File: src/rtl/uart_tx_fifo_if.sv
// Host-side bundle for the buffered UART transmitter: frame config,
// FIFO push port, status flags and the serial line.
interface uart_tx_fifo_if #(
    parameter int BAUD_DIV_WIDTH = 8,
    parameter int AW             = 4
);
    logic [BAUD_DIV_WIDTH-1:0] baud_div;
    logic [1:0]                data_type;
    logic [1:0]                stop_type;
    logic                      check_en;
    logic [1:0]                check_type;
    logic                      wr_en;
    logic [7:0]                wr_data;
    logic                      send_break;
    logic                      full;
    logic                      empty;
    logic [AW:0]               count;
    logic                      overflow;
    logic                      busy;
    logic                      done;
    logic                      tx;

    modport master (
        output baud_div, data_type, stop_type, check_en, check_type,
        output wr_en, wr_data, send_break,
        input  full, empty, count, overflow, busy, done, tx
    );

    modport slave (
        input  baud_div, data_type, stop_type, check_en, check_type,
        input  wr_en, wr_data, send_break,
        output full, empty, count, overflow, busy, done, tx
    );
endinterface

File: src/rtl/uart_tx_fifo.sv
// Buffered UART transmitter: byte FIFO feeding a frame serializer with
// configurable data length, parity, stop length and line break.
module uart_tx_fifo #(
    parameter int CLK_FREQ       = 100,
    parameter int BAUD_DIV_WIDTH = 8,
    parameter int FIFO_DEPTH     = 16,
    parameter int SAMPLE_COUNT   = 8
) (
    input logic           clk,
    input logic           rst_n,
    uart_tx_fifo_if.slave bus
);
    localparam int CLK_DIV = CLK_FREQ / 10;
    localparam int AW      = $clog2(FIFO_DEPTH);
    localparam int CW      = (CLK_DIV > 1) ? $clog2(CLK_DIV) : 1;
    localparam int SW      = $clog2(2 * SAMPLE_COUNT);

    localparam logic [CW-1:0] CLK_LAST   = CW'(CLK_DIV - 1);
    localparam logic [SW-1:0] BIT_LAST   = SW'(SAMPLE_COUNT - 1);
    localparam logic [SW-1:0] HALF3_LAST = SW'(3 * SAMPLE_COUNT / 2 - 1);
    localparam logic [SW-1:0] TWO_LAST   = SW'(2 * SAMPLE_COUNT - 1);

    typedef enum logic [2:0] {IDLE, START, DATA, PARITY, STOP, BREAK} state_t;

    // ---------------- FIFO ----------------
    logic [7:0]  mem [FIFO_DEPTH];
    logic [AW:0] wr_ptr, rd_ptr, wr_nxt, rd_nxt;
    logic [AW:0] cnt;
    logic        full, empty, overflow;
    logic        push, pop;
    logic [7:0]  rd_data;

    // A pop on the same edge frees a slot, so a push at full is still taken.
    assign push    = bus.wr_en && (!full || pop);
    assign wr_nxt  = wr_ptr + {{AW{1'b0}}, push};
    assign rd_nxt  = rd_ptr + {{AW{1'b0}}, pop};
    assign rd_data = mem[rd_ptr[AW-1:0]];

    // Storage array, written on accepted pushes.
    always_ff @(posedge clk) begin
        if (push) mem[wr_ptr[AW-1:0]] <= bus.wr_data;
    end

    // Pointers and registered occupancy flags.
    always_ff @(posedge clk or negedge rst_n) begin
        if (!rst_n) begin
            wr_ptr   <= '0;
            rd_ptr   <= '0;
            cnt      <= '0;
            full     <= 1'b0;
            empty    <= 1'b1;
            overflow <= 1'b0;
        end else begin
            wr_ptr   <= wr_nxt;
            rd_ptr   <= rd_nxt;
            cnt      <= wr_nxt - rd_nxt;
            full     <= (wr_nxt == {~rd_nxt[AW], rd_nxt[AW-1:0]});
            empty    <= (wr_nxt == rd_nxt);
            overflow <= bus.wr_en && full && !pop;
        end
    end

    // ---------------- serializer ----------------
    state_t                    state;
    logic                      tx, busy, done, brk_hold;
    logic [7:0]                sh;
    logic [2:0]                bit_cnt, nbits_last;
    logic                      par_en, par_bit;
    logic [SW-1:0]             stop_last;
    logic [BAUD_DIV_WIDTH-1:0] baud_lat;
    logic [CW-1:0]             clk_cnt;
    logic [BAUD_DIV_WIDTH-1:0] baud_cnt;
    logic [SW-1:0]             sub_cnt;

    logic          clk_tick, sub_tick, unit_end, shift;
    logic [SW-1:0] unit_last;
    logic [7:0]    act_data;
    logic          par_calc;
    logic [SW-1:0] stop_calc;

    assign clk_tick = (clk_cnt == CLK_LAST);
    assign sub_tick = clk_tick && (baud_cnt == baud_lat);

    // Length of the current timing unit in sub-ticks: one bit, or the whole stop/recovery period.
    always_comb begin
        unit_last = BIT_LAST;
        if (state == STOP)  unit_last = stop_last;
        if (state == BREAK) unit_last = TWO_LAST;
    end

    assign unit_end = sub_tick && (sub_cnt == unit_last) && (state != IDLE)
                      && !(state == BREAK && brk_hold);
    assign pop      = !empty && !bus.send_break
                      && ((state == IDLE) || (state == STOP && unit_end));
    assign shift    = unit_end && ((state == START)
                      || (state == DATA && bit_cnt != nbits_last));

    // Parity and stop length derived from the live config, captured at pop.
    always_comb begin
        act_data = bus.wr_data & 8'h00;
        act_data = rd_data & (8'hFF >> bus.data_type);
        par_calc = 1'b0;
        case (bus.check_type)
            2'b00:   par_calc = ~^act_data;
            2'b01:   par_calc = ^act_data;
            2'b10:   par_calc = 1'b1;
            default: par_calc = 1'b0;
        endcase
        stop_calc = TWO_LAST;
        if (bus.stop_type == 2'b00) stop_calc = BIT_LAST;
        if (bus.stop_type == 2'b01) stop_calc = HALF3_LAST;
    end

    // Frame context: latched at pop so mid-frame config changes have no effect.
    always_ff @(posedge clk or negedge rst_n) begin
        if (!rst_n) begin
            sh         <= '0;
            nbits_last <= '0;
            par_en     <= 1'b0;
            par_bit    <= 1'b0;
            stop_last  <= '0;
            baud_lat   <= '0;
        end else if (pop) begin
            sh         <= rd_data;
            nbits_last <= 3'd7 - {1'b0, bus.data_type};
            par_en     <= bus.check_en;
            par_bit    <= par_calc;
            stop_last  <= stop_calc;
            baud_lat   <= bus.baud_div;
        end else begin
            if (state == IDLE && bus.send_break) baud_lat <= bus.baud_div;
            if (shift) sh <= sh >> 1;
        end
    end

    // Clock/baud/sub-tick timers; held clear in IDLE and during a held break, restart per unit.
    always_ff @(posedge clk or negedge rst_n) begin
        if (!rst_n) begin
            clk_cnt  <= '0;
            baud_cnt <= '0;
            sub_cnt  <= '0;
        end else if (state == IDLE || unit_end || (state == BREAK && brk_hold)) begin
            clk_cnt  <= '0;
            baud_cnt <= '0;
            sub_cnt  <= '0;
        end else begin
            clk_cnt <= clk_tick ? '0 : clk_cnt + 1'b1;
            if (clk_tick) baud_cnt <= sub_tick ? '0 : baud_cnt + 1'b1;
            if (sub_tick) sub_cnt <= sub_cnt + 1'b1;
        end
    end

    // Frame sequencer with registered line, busy and done.
    always_ff @(posedge clk or negedge rst_n) begin
        if (!rst_n) begin
            state    <= IDLE;
            tx       <= 1'b1;
            busy     <= 1'b0;
            done     <= 1'b0;
            brk_hold <= 1'b0;
            bit_cnt  <= '0;
        end else begin
            done <= 1'b0;
            case (state)
                IDLE: begin
                    if (bus.send_break) begin
                        state    <= BREAK;
                        brk_hold <= 1'b1;
                        tx       <= 1'b0;
                        busy     <= 1'b1;
                    end else if (pop) begin
                        state <= START;
                        tx    <= 1'b0;
                        busy  <= 1'b1;
                    end
                end
                START: if (unit_end) begin
                    state   <= DATA;
                    tx      <= sh[0];
                    bit_cnt <= '0;
                end
                DATA: if (unit_end) begin
                    if (bit_cnt == nbits_last) begin
                        state <= par_en ? PARITY : STOP;
                        tx    <= par_en ? par_bit : 1'b1;
                    end else begin
                        bit_cnt <= bit_cnt + 1'b1;
                        tx      <= sh[0];
                    end
                end
                PARITY: if (unit_end) begin
                    state <= STOP;
                    tx    <= 1'b1;
                end
                STOP: if (unit_end) begin
                    done <= 1'b1;
                    if (bus.send_break) begin
                        state    <= BREAK;
                        brk_hold <= 1'b1;
                        tx       <= 1'b0;
                    end else if (pop) begin
                        state <= START;
                        tx    <= 1'b0;
                    end else begin
                        state <= IDLE;
                        busy  <= 1'b0;
                        tx    <= 1'b1;
                    end
                end
                BREAK: begin
                    if (brk_hold) begin
                        if (!bus.send_break) begin
                            brk_hold <= 1'b0;
                            tx       <= 1'b1;
                        end
                    end else if (unit_end) begin
                        state <= IDLE;
                        busy  <= 1'b0;
                    end
                end
                default: begin
                    state <= IDLE;
                    tx    <= 1'b1;
                    busy  <= 1'b0;
                end
            endcase
        end
    end

    assign bus.full     = full;
    assign bus.empty    = empty;
    assign bus.count    = cnt;
    assign bus.overflow = overflow;
    assign bus.busy     = busy;
    assign bus.done     = done;
    assign bus.tx       = tx;
endmodule

File: src/flat_wrapper.sv
// flat-port wrapper written by rule: the top's interface ports become plain ports
module uart_tx_fifo_flat 
#(
    parameter int CLK_FREQ       = 100,
    parameter int BAUD_DIV_WIDTH = 8,
    parameter int FIFO_DEPTH     = 16,
    parameter int SAMPLE_COUNT   = 8
)
  (clk, rst_n, bus_baud_div, bus_data_type, bus_stop_type, bus_check_en, bus_check_type, bus_wr_en, bus_wr_data, bus_send_break, bus_full, bus_empty, bus_count, bus_overflow, bus_busy, bus_done, bus_tx);
  uart_tx_fifo_if #(.BAUD_DIV_WIDTH(BAUD_DIV_WIDTH), .AW(4)) bus_i ();
  input logic clk;
  input logic rst_n;
  input wire logic [$bits(bus_i.baud_div)-1:0] bus_baud_div;
  input wire logic [$bits(bus_i.data_type)-1:0] bus_data_type;
  input wire logic [$bits(bus_i.stop_type)-1:0] bus_stop_type;
  input wire logic [$bits(bus_i.check_en)-1:0] bus_check_en;
  input wire logic [$bits(bus_i.check_type)-1:0] bus_check_type;
  input wire logic [$bits(bus_i.wr_en)-1:0] bus_wr_en;
  input wire logic [$bits(bus_i.wr_data)-1:0] bus_wr_data;
  input wire logic [$bits(bus_i.send_break)-1:0] bus_send_break;
  output wire logic [$bits(bus_i.full)-1:0] bus_full;
  output wire logic [$bits(bus_i.empty)-1:0] bus_empty;
  output wire logic [$bits(bus_i.count)-1:0] bus_count;
  output wire logic [$bits(bus_i.overflow)-1:0] bus_overflow;
  output wire logic [$bits(bus_i.busy)-1:0] bus_busy;
  output wire logic [$bits(bus_i.done)-1:0] bus_done;
  output wire logic [$bits(bus_i.tx)-1:0] bus_tx;
  assign bus_i.baud_div = bus_baud_div;
  assign bus_i.data_type = bus_data_type;
  assign bus_i.stop_type = bus_stop_type;
  assign bus_i.check_en = bus_check_en;
  assign bus_i.check_type = bus_check_type;
  assign bus_i.wr_en = bus_wr_en;
  assign bus_i.wr_data = bus_wr_data;
  assign bus_i.send_break = bus_send_break;
  assign bus_full = bus_i.full;
  assign bus_empty = bus_i.empty;
  assign bus_count = bus_i.count;
  assign bus_overflow = bus_i.overflow;
  assign bus_busy = bus_i.busy;
  assign bus_done = bus_i.done;
  assign bus_tx = bus_i.tx;
  uart_tx_fifo #(.CLK_FREQ(CLK_FREQ), .BAUD_DIV_WIDTH(BAUD_DIV_WIDTH), .FIFO_DEPTH(FIFO_DEPTH), .SAMPLE_COUNT(SAMPLE_COUNT)) u_core (.clk(clk), .rst_n(rst_n), .bus(bus_i));
endmodule
File: config.mk
export PLATFORM = asap7
export DESIGN_NAME = uart_tx_fifo_flat
export DESIGN_NICKNAME = d
export VERILOG_FILES = /design/src/rtl/uart_tx_fifo_if.sv /design/src/rtl/uart_tx_fifo.sv /design/src/flat_wrapper.sv
export SDC_FILE = /design/constraint.sdc
export NUM_CORES = 1
export LEC_CHECK = 0
export BUFFER_PORTS_ARGS = -buffer_cell BUFx2_ASAP7_75t_R
export CORE_ASPECT_RATIO = 1.4
export CORE_MARGIN = 1.5
export CORE_UTILIZATION = 55
export CORNER = BC
export CTS_BUF_LIST = BUFx4_ASAP7_75t_R
export DETAILED_ROUTE_END_ITERATION = 7
export GPL_TIMING_DRIVEN = 0
export PLACE_DENSITY = 0.74
export SYNTH_ARGS = -nofsm -noshare
export SYNTH_HDL_FRONTEND = slang
export SYNTH_SLANG_ARGS = --single-unit
File: constraint.sdc
# times in ps, capacitances in fF
create_clock -name clk -period 920 [get_ports clk]
set_clock_uncertainty 5 [all_clocks]
set_input_delay 138 -clock clk [delete_from_list [all_inputs] [get_ports clk]]
set_output_delay 138 -clock clk [all_outputs]
set_load 0.5 [all_outputs]
==> results of run 1 <==
==> cell usage in the layout (no fill, tap or decap), types with 2 or more instances in the layout <==
cell type and instances:
NOR3x1 2, AO221x1 2, INVx2 6, OA33x2 10
OA21x2 64, OAI21x1 13, OR4x1 5, DFFASRHQNx1 67
AO32x1 5, XNOR2x2 20, NOR2x1 84, AND4x1 4
BUFx6f 4, NAND2x1 141, OA211x2 74, BUFx4 17
XNOR2x1 4, AND3x1 49, AO21x1 128, AOI21x1 4
XOR2x2 10, AOI211x1 2, AND3x2 2, OR2x2 10
AND5x1 3, OA22x2 2, DFFHQNx1 128, BUFx3 2
FAx1 2, BUFx2 96, AND2x2 35, OAI22x1 2
OR5x1 2, INVx4 7, AND5x2 2, OR3x1 29
INVx1 116, TIEHIx1 67
==> layer usage <==
metal / GRT usage (%) / wire (µm) / up-vias
M1: - / - / 3835
M2: 20.6 / 1080 / 5605
M3: 24.2 / 1770 / 518
M4: 1.86 / 209 / 52
M5: 2.05 / 65 / 0
M6: 0 / 0 / 0
M7: 0 / 0 / -
==> power by group through the flow <==
stage                     Sequential [mW]  Clock [mW]  Combinational (mW)
after global placement              0.602           0               0.464
after global routing                0.598       0.180               0.491
after floorplan                     0.595           0               0.419
after detailed placement            0.603           0               0.468
final                               0.591       0.171               0.471
after CTS                           0.591       0.171               0.470
==> logic make-up (layout without fill, tap and decap cells) <==
family / Yosys count / after routing / share of synthesized area, %
flops: 195 / 195 / 43.4
buf+inv: 182 / 251 / 7.05
compound gates: 309 / 309 / 22.3
xor+xnor: 35 / 35 / 3.93
other cells: 1 / 67 / 0.0303
simple gates: 369 / 369 / 23.0
fa+ha+maj: 3 / 3 / 0.373
==> worst max-delay path by stage <==
stage                          startpoint             endpoint  slack, ps  cells after the start
after floorplan            bus_send_break  u_core.bus.count[4]        550                     12
after detailed placement   bus_send_break  u_core.bus.count[4]        514                     13
after global placement     bus_send_break  u_core.bus.count[4]        514                     13
after CTS                 u_core.state[1]  u_core.bus.count[4]        543                     14
after global routing      u_core.state[1]  u_core.bus.count[2]        529                     13
final                     u_core.state[1]  u_core.bus.count[4]        542                     14
==> final cells by class <==
type                            instances  area (µm²)
Fill cell                            1377         101
Multi-Input combinational cell        716        71.6
Sequential cell                       195        62.7
Inverter                              117        5.13
Buffer                                 65        5.06
Tap cell                              140        4.08
Tie cell                               67        2.93
Timing Repair Buffer                   37        2.70
Clock buffer                           17        1.74
Clock inverter                         15        1.40
==> sequential cells by signal (all words and copies together), names as in the netlist <==
signal	cells
u_core.bus.empty	1
u_core.state	3
u_core.bus.tx	1
u_core.bus.overflow	1
u_core.par_bit	1
u_core.rd_ptr	5
u_core.stop_last	3
u_core.baud_cnt	8
u_core.sh	8
u_core.sub_cnt	4
u_core.bus.full	1
u_core.wr_ptr	5
u_core.bit_cnt	3
u_core.brk_hold	1
u_core.baud_lat	8
u_core.par_en	1
u_core.bus.count	5
u_core.nbits_last	2
u_core.bus.busy	1
u_core.bus.done	1
u_core.mem	128
u_core.clk_cnt	4
==> impl_metrics.py, run 1 <==
metrics = {
    "critical_path": {
        "required_ps": 959,
        "reg2reg_slack_ps": 542,
        "path_buf_inv": 3,
        "slowest_stage": "DFFASRHQNx1",
        "cp-end-kind": "flop",
        "reg2reg_to": "u_core.bus.count[4]",
        "cp-start-kind": "flop",
        "path_max_fanout": 10,
        "worstRegToRegCells": 14,
        "crit_path_max_incr_delay_ps": 53,
        "cp_cell_sequence": "BUFx3 -> OA211x2 -> XOR2x2 -> AND5x2 -> OA21x2 -> BUFx6f -> OAI21x1 -> OR2x2 -> XNOR2x2 -> FAx1 -> INVx1 -> MAJx2 -> AO21x1 -> XNOR2x1",
        "critical_path_class": "reg2reg",
        "r2r_start": "u_core.state[1]",
        "critPathArrivalTime_ps": 417,
        "path_delay_family": "compound AO/OA/AOI/OAI gates",
    },
    "synthesis": {
        "ys_warn_count": 1,
        "synth_cell_types": 42,
        "ys_async_sr_fraction_pct": 34.4,
        "synth_seq_cells": 195,
        "synth_area_per_cell_um2": 0.132,
        "yosysMostFrequentCell": "NAND2x1",
        "synth_top_area_share_pct": 25.8,
        "synthTopCellsByArea": "DFFHQNx1 26%, DFFASRHQNx1 18%, NAND2x1 8.5%",
        "synth_ff_type": "DFFHQNx1",
        "syn_area_um2": 145,
        "synthCells": 1094,
        "synth_seq_area_share_pct": 43.4,
        "yosysTopAreaCell": "DFFHQNx1",
        "synthTopCellsByCount": "141 x NAND2x1, 128 x AO21x1, 128 x DFFHQNx1",
    },
    "power": {
        "swShare_pct": 33.0,
        "ir_worst_vdd_v": 0.00215,
        "p_comb_share_pct": 38.2,
        "sequentialPowerShare_pct": 47.9,
        "internal_power_mw": 0.826,
        "power_switching_mw": 0.407,
        "finalPower_mw": 1.23,
        "clkPwrFrac_pct": 13.9,
        "power.leakage_nw": 94.9,
        "p_per_area_nw_per_um2": 7840,
    },
    "placement": {
        "placed_area_um2": 154,
        "portBuffers": 37,
        "gp_congestion": 0.585,
        "hpwl_mm": 2.30,
        "dp.cells": 1337,
        "dp_slack_ps": 514,
    },
    "timing": {
        "max_slew.worst_pin.slew_ps": 230,
        "max_freq_mhz": 2650,
        "slew_violations": 0,
        "rsz0062_at_grt": "no",
        "tns_ps": 0,
        "fin_crit_ps": 378,
        "setup_viol": 0,
        "timing.final.crit_share_pct": 41.0,
        "relSlewSlack_pct": 28.3,
        "timing.hold.ws_ps": 36.2,
        "hold_violations": 0,
        "fin_ws_ps": 542,
    },
    "detailed_routing": {
        "wl_mm": 3.13,
        "drcViolationCount": 0,
        "final_antenna_net_count": 0,
        "vias": 10000,
        "first_pass_iters": 4,
        "viasPerCell": 7.31,
        "drt_iter0_markers": 248,
        "routedWlPerCell_um": 2.28,
    },
    "clocking": {
        "cts_tree": "done",
        "cts_buffer_depth": 2,
        "path_clk_slew_ps": 24,
        "cts_setup_buffers": 0,
        "htree_levels": 4,
        "cts_buffers": 17,
        "holdBufCountCts": 0,
        "clk_root_buffer_cell": "BUFx4",
        "cts_resized": 0,
        "numClockSinks": 195,
        "clk_latency_ps": 60,
    },
    "global_routing": {
        "grt_overflow": 0,
        "grt_util_all_layers_pct": 10.2,
        "grt_pass1_vias": 8949,
        "grt_pass1_wl_mm": 4.78,
        "grt_max_degree": 68,
    },
    "floorplan": {
        "fp.dieW_um": 16.7,
        "io_pins": 38,
        "initial_core_util_pct": 56.0,
        "die_h_um": 22.2,
        "rows": 70,
        "dieArea_um2": 370,
        "core_area_um2": 258,
    },
    "cells_and_area": {
        "final_layout_size_suffix_gt1_share_pct": 29.9,
        "nets": 1245,
        "finish.instance_area_um2": 157,
        "antenna_cells": 0,
        "layoutNonFillerInstCount": 1369,
        "final_core_util_pct": 60.9,
        "area_delta_synth_final_pct": 8.86,
    },
    "hold_path": {
        "hold_class": "reg2reg",
        "hold_start": "u_core.sh[7]",
        "hold_depth": 1,
        "holdPathEnd": "u_core.sh[7]",
    },
    "flow_run": {
        "max-cap-violations": 0,
    },
    "outcome": {
        "outcome": "finished, final reports clean",
    },
}
Note: power is estimated with default switching activity, not from simulation.
==> inputs of run 2 (changes only) <==
--- a/config.mk
+++ b/config.mk
@@ -13,7 +13,7 @@
 export CTS_BUF_LIST = BUFx4_ASAP7_75t_R
 export DETAILED_ROUTE_END_ITERATION = 7
 export GPL_TIMING_DRIVEN = 0
-export PLACE_DENSITY = 0.74
+export PLACE_DENSITY = 0.77
 export SYNTH_ARGS = -nofsm -noshare
 export SYNTH_HDL_FRONTEND = slang
 export SYNTH_SLANG_ARGS = --single-unit
==> constraint.sdc (replaced) <==
# times in ps, capacitances in fF
create_clock -name clk -period 310 [get_ports clk]
set_clock_uncertainty 5 [all_clocks]
set_input_delay 46.5 -clock clk [delete_from_list [all_inputs] [get_ports clk]]
set_output_delay 46.5 -clock clk [all_outputs]
set_load 0.5 [all_outputs]
==> run 2 against run 1 <==
Sequential power rose to 3.0 times the previous value. The run now ends with setup timing unresolved. Sequential share of layout area is 2.6 points lower. Register-to-register slack worse by 580 ps. Combinational power increased to 3.3 times the previous value. Count of clock-buffer cells in the layout unchanged. Non-clock buffer count is 71 higher. Die area did not move. Via count is 4.9% higher. Critical path depth fell by 1. Critical path type unchanged. Maximum frequency grew 8.7%. Final area grew 7.1%. Final cell count is 5.3% higher.
==> impl_metrics.py, run 2 (synthesis gave the netlist of run 1 again) <==
metrics = {
    "outcome": {
        "outcome": "complete, but fails checks",
        "failed_checks": "setup timing",
    },
    "global_routing": {
        "grt_pass1_wl_mm": 4.84,
        "grt_overflow": 0,
        "grt_max_degree": 68,
        "grt_util_all_layers_pct": 10.3,
        "grt_pass1_vias": 9338,
    },
    "power": {
        "power_switching_mw": 1.25,
        "p_comb_share_pct": 40.5,
        "power.leakage_nw": 113,
        "swShare_pct": 32.9,
        "internal_power_mw": 2.55,
        "p_per_area_nw_per_um2": 22600,
        "ir_worst_vdd_v": 0.00559,
        "sequentialPowerShare_pct": 46.3,
        "clkPwrFrac_pct": 13.2,
    },
    "placement": {
        "gp_congestion": 0.607,
        "portBuffers": 37,
        "hpwl_mm": 2.30,
        "dp.cells": 1337,
    },
    "timing": {
        "max_freq_mhz": 2880,
        "slew_violations": 0,
        "rsz0062_at_grt": "yes",
        "setup_viol": 121,
        "max_slew.worst_pin.slew_ps": 237,
        "hold_violations": 0,
        "fin_crit_ps": 347,
        "relSlewSlack_pct": 26.0,
        "timing.final.crit_share_pct": 112,
        "fin_ws_ps": -37.4,
        "timing.hold.ws_ps": 3.89,
    },
    "detailed_routing": {
        "final_antenna_net_count": 0,
        "viasPerCell": 7.29,
        "routedWlPerCell_um": 2.24,
        "drcViolationCount": 0,
        "drt_iter0_markers": 238,
        "vias": 10500,
        "first_pass_iters": 4,
        "wl_mm": 3.23,
    },
    "floorplan": {
        "rows": 70,
        "fp.dieW_um": 16.7,
        "initial_core_util_pct": 56.0,
        "core_area_um2": 258,
        "dieArea_um2": 370,
        "die_h_um": 22.2,
        "io_pins": 38,
    },
    "critical_path": {
        "reg2reg_slack_ps": -37,
        "path_max_fanout": 4,
        "critPathArrivalTime_ps": 387,
        "critical_path_class": "reg2reg",
        "r2r_start": "u_core.state[1]",
        "reg2reg_to": "u_core.bus.count[4]",
        "cp-endpoint": "u_core.bus.count[4]",
        "path_buf_inv": 2,
        "required_ps": 350,
        "worstRegToRegCells": 13,
        "crit_cells": 13,
        "cp-start-kind": "flop",
        "slowest_stage": "DFFASRHQNx1",
        "crit_start": "u_core.state[1]",
        "path_delay_family": "compound AO/OA/AOI/OAI gates",
        "cp-end-kind": "flop",
        "crit_path_max_incr_delay_ps": 57,
        "cp_cell_sequence": "BUFx6f -> OA211x2 -> XOR2x2 -> AND5x2 -> OA21x2 -> OAI21x1 -> OR2x2 -> XNOR2x2 -> FAx1 -> INVx1 -> MAJx2 -> AO21x1 -> XNOR2x1",
    },
    "cells_and_area": {
        "antenna_cells": 0,
        "layoutNonFillerInstCount": 1441,
        "final_cell_mix": "133 x NAND2x1, 128 x AO21x1, 128 x DFFHQNx1, 111 x INVx1, 80 x BUFx2",
        "layout_commonest_cell": "NAND2x1",
        "largest_reg_flops": 128,
        "nets": 1318,
        "final_layout_size_suffix_gt1_share_pct": 35.4,
        "area_delta_synth_final_pct": 16.6,
    },
    "flow_run": {
        "max-cap-violations": 0,
    },
    "clocking": {
        "clk_latency_ps": 60,
        "path_clk_slew_ps": 24,
        "cts_buffers": 17,
        "clk_root_buffer_cell": "BUFx4",
        "cts_buffer_depth": 2,
        "cts_tree": "done",
        "numClockSinks": 195,
        "htree_levels": 4,
    },
    "hold_path": {
        "hold_class": "in2reg",
    },
}
## run 2: cell types whose count changed in the layout (fill, tap and decap cells not counted), moves of 8 or more
cell,delta
AND2x2,-10
BUFx2,-16
BUFx6f,+33
NAND2x1,-8
NAND2x2,+8
AND2x4,+10
BUFx3,+43
## run 2: cell type report
class	count	area [µm²]
well taps	140	4.08
repair buffers	114	10.4
tie cells	67	2.93
flip-flops and latches	195	62.7
clock inverters	14	1.15
multi-input cells	718	73.4
clock buffers	17	1.74
plain buffers	59	6.88
inverters	117	5.22
fillers	1327	89.7
## run 2: power groups by stage
| stage | registers, mW | clock network, mW | logic (mW) |
|---|---|---|---|
| 6_report | 1.76 | 0.502 | 1.54 |
| 5_1_grt | 1.78 | 0.531 | 1.60 |
| 4_1_cts | 1.75 | 0.505 | 1.50 |
| 3_5_place_dp | 1.79 | 0 | 1.39 |
| 3_3_place_gp | 1.79 | 0 | 1.38 |
| 2_1_floorplan | 1.77 | 0 | 1.24 |
## run 2: timing repair
action	CTS	global route
pin swaps	17	12
endpoints found under the setup margin	142	129
cloned	4	3
hold buffers	13	6
hold endpoints to repair	14	8
setup buffers	44	9
resized for setup	96	16
## run 2: worst register-to-register path, stage by stage (launching register included)
cell         delay, ps
DFFASRHQNx1         57
BUFx6f              21
OA211x2             26
XOR2x2              26
AND5x2              30
OA21x2              23
OAI21x1             12
OR2x2               22
XNOR2x2             24
FAx1                17
INVx1               18
MAJx2               19
AO21x1              16
XNOR2x1             16
## run 2: worst min-delay path by stage
stage                    startpoint  slack (ps)  depth (start not counted)                  to
floorplan                     rst_n          16                          0    u_core.bus.empty
global placement       u_core.sh[7]          35                          1        u_core.sh[7]
detailed placement     u_core.sh[7]          36                          1        u_core.sh[7]
CTS                  bus_wr_data[7]         0.2                          2    u_core.mem[3][7]
global route        bus_baud_div[7]        0.04                          3  u_core.baud_lat[7]
finish               bus_wr_data[3]           4                          2   u_core.mem[15][3]
## run 2: per-stage QoR
| stage | worst slack (ps) | setup TNS [ps] | instance area (µm²) | utilization [%] | power, mW |
|---|---|---|---|---|---|
| after detailed placement | -55.8 | -2071 | 154 | 59.8 | 3.18 |
| after floorplan | -31.4 | -101 | 148 | - | 3.01 |
| after global placement | -54.5 | -2023 | 154 | 59.8 | 3.16 |
| final | -37.4 | -1368 | 169 | 65.3 | 3.80 |
| after CTS | -33.3 | -850 | 166 | 64.3 | 3.75 |
| after global routing | -43.1 | -2030 | 169 | 65.3 | 3.91 |
## run 2: per-layer routing
metal / wire [µm] / up-vias / GRT usage (%)
M6: 0 / 0 / 0
M4: 284 / 76 / 1.85
M7: 0 / - / 0
M2: 1030 / 5803 / 20.3
M3: 1810 / 641 / 24.5
M5: 104 / 0 / 2.67
M1: - / 3982 / -
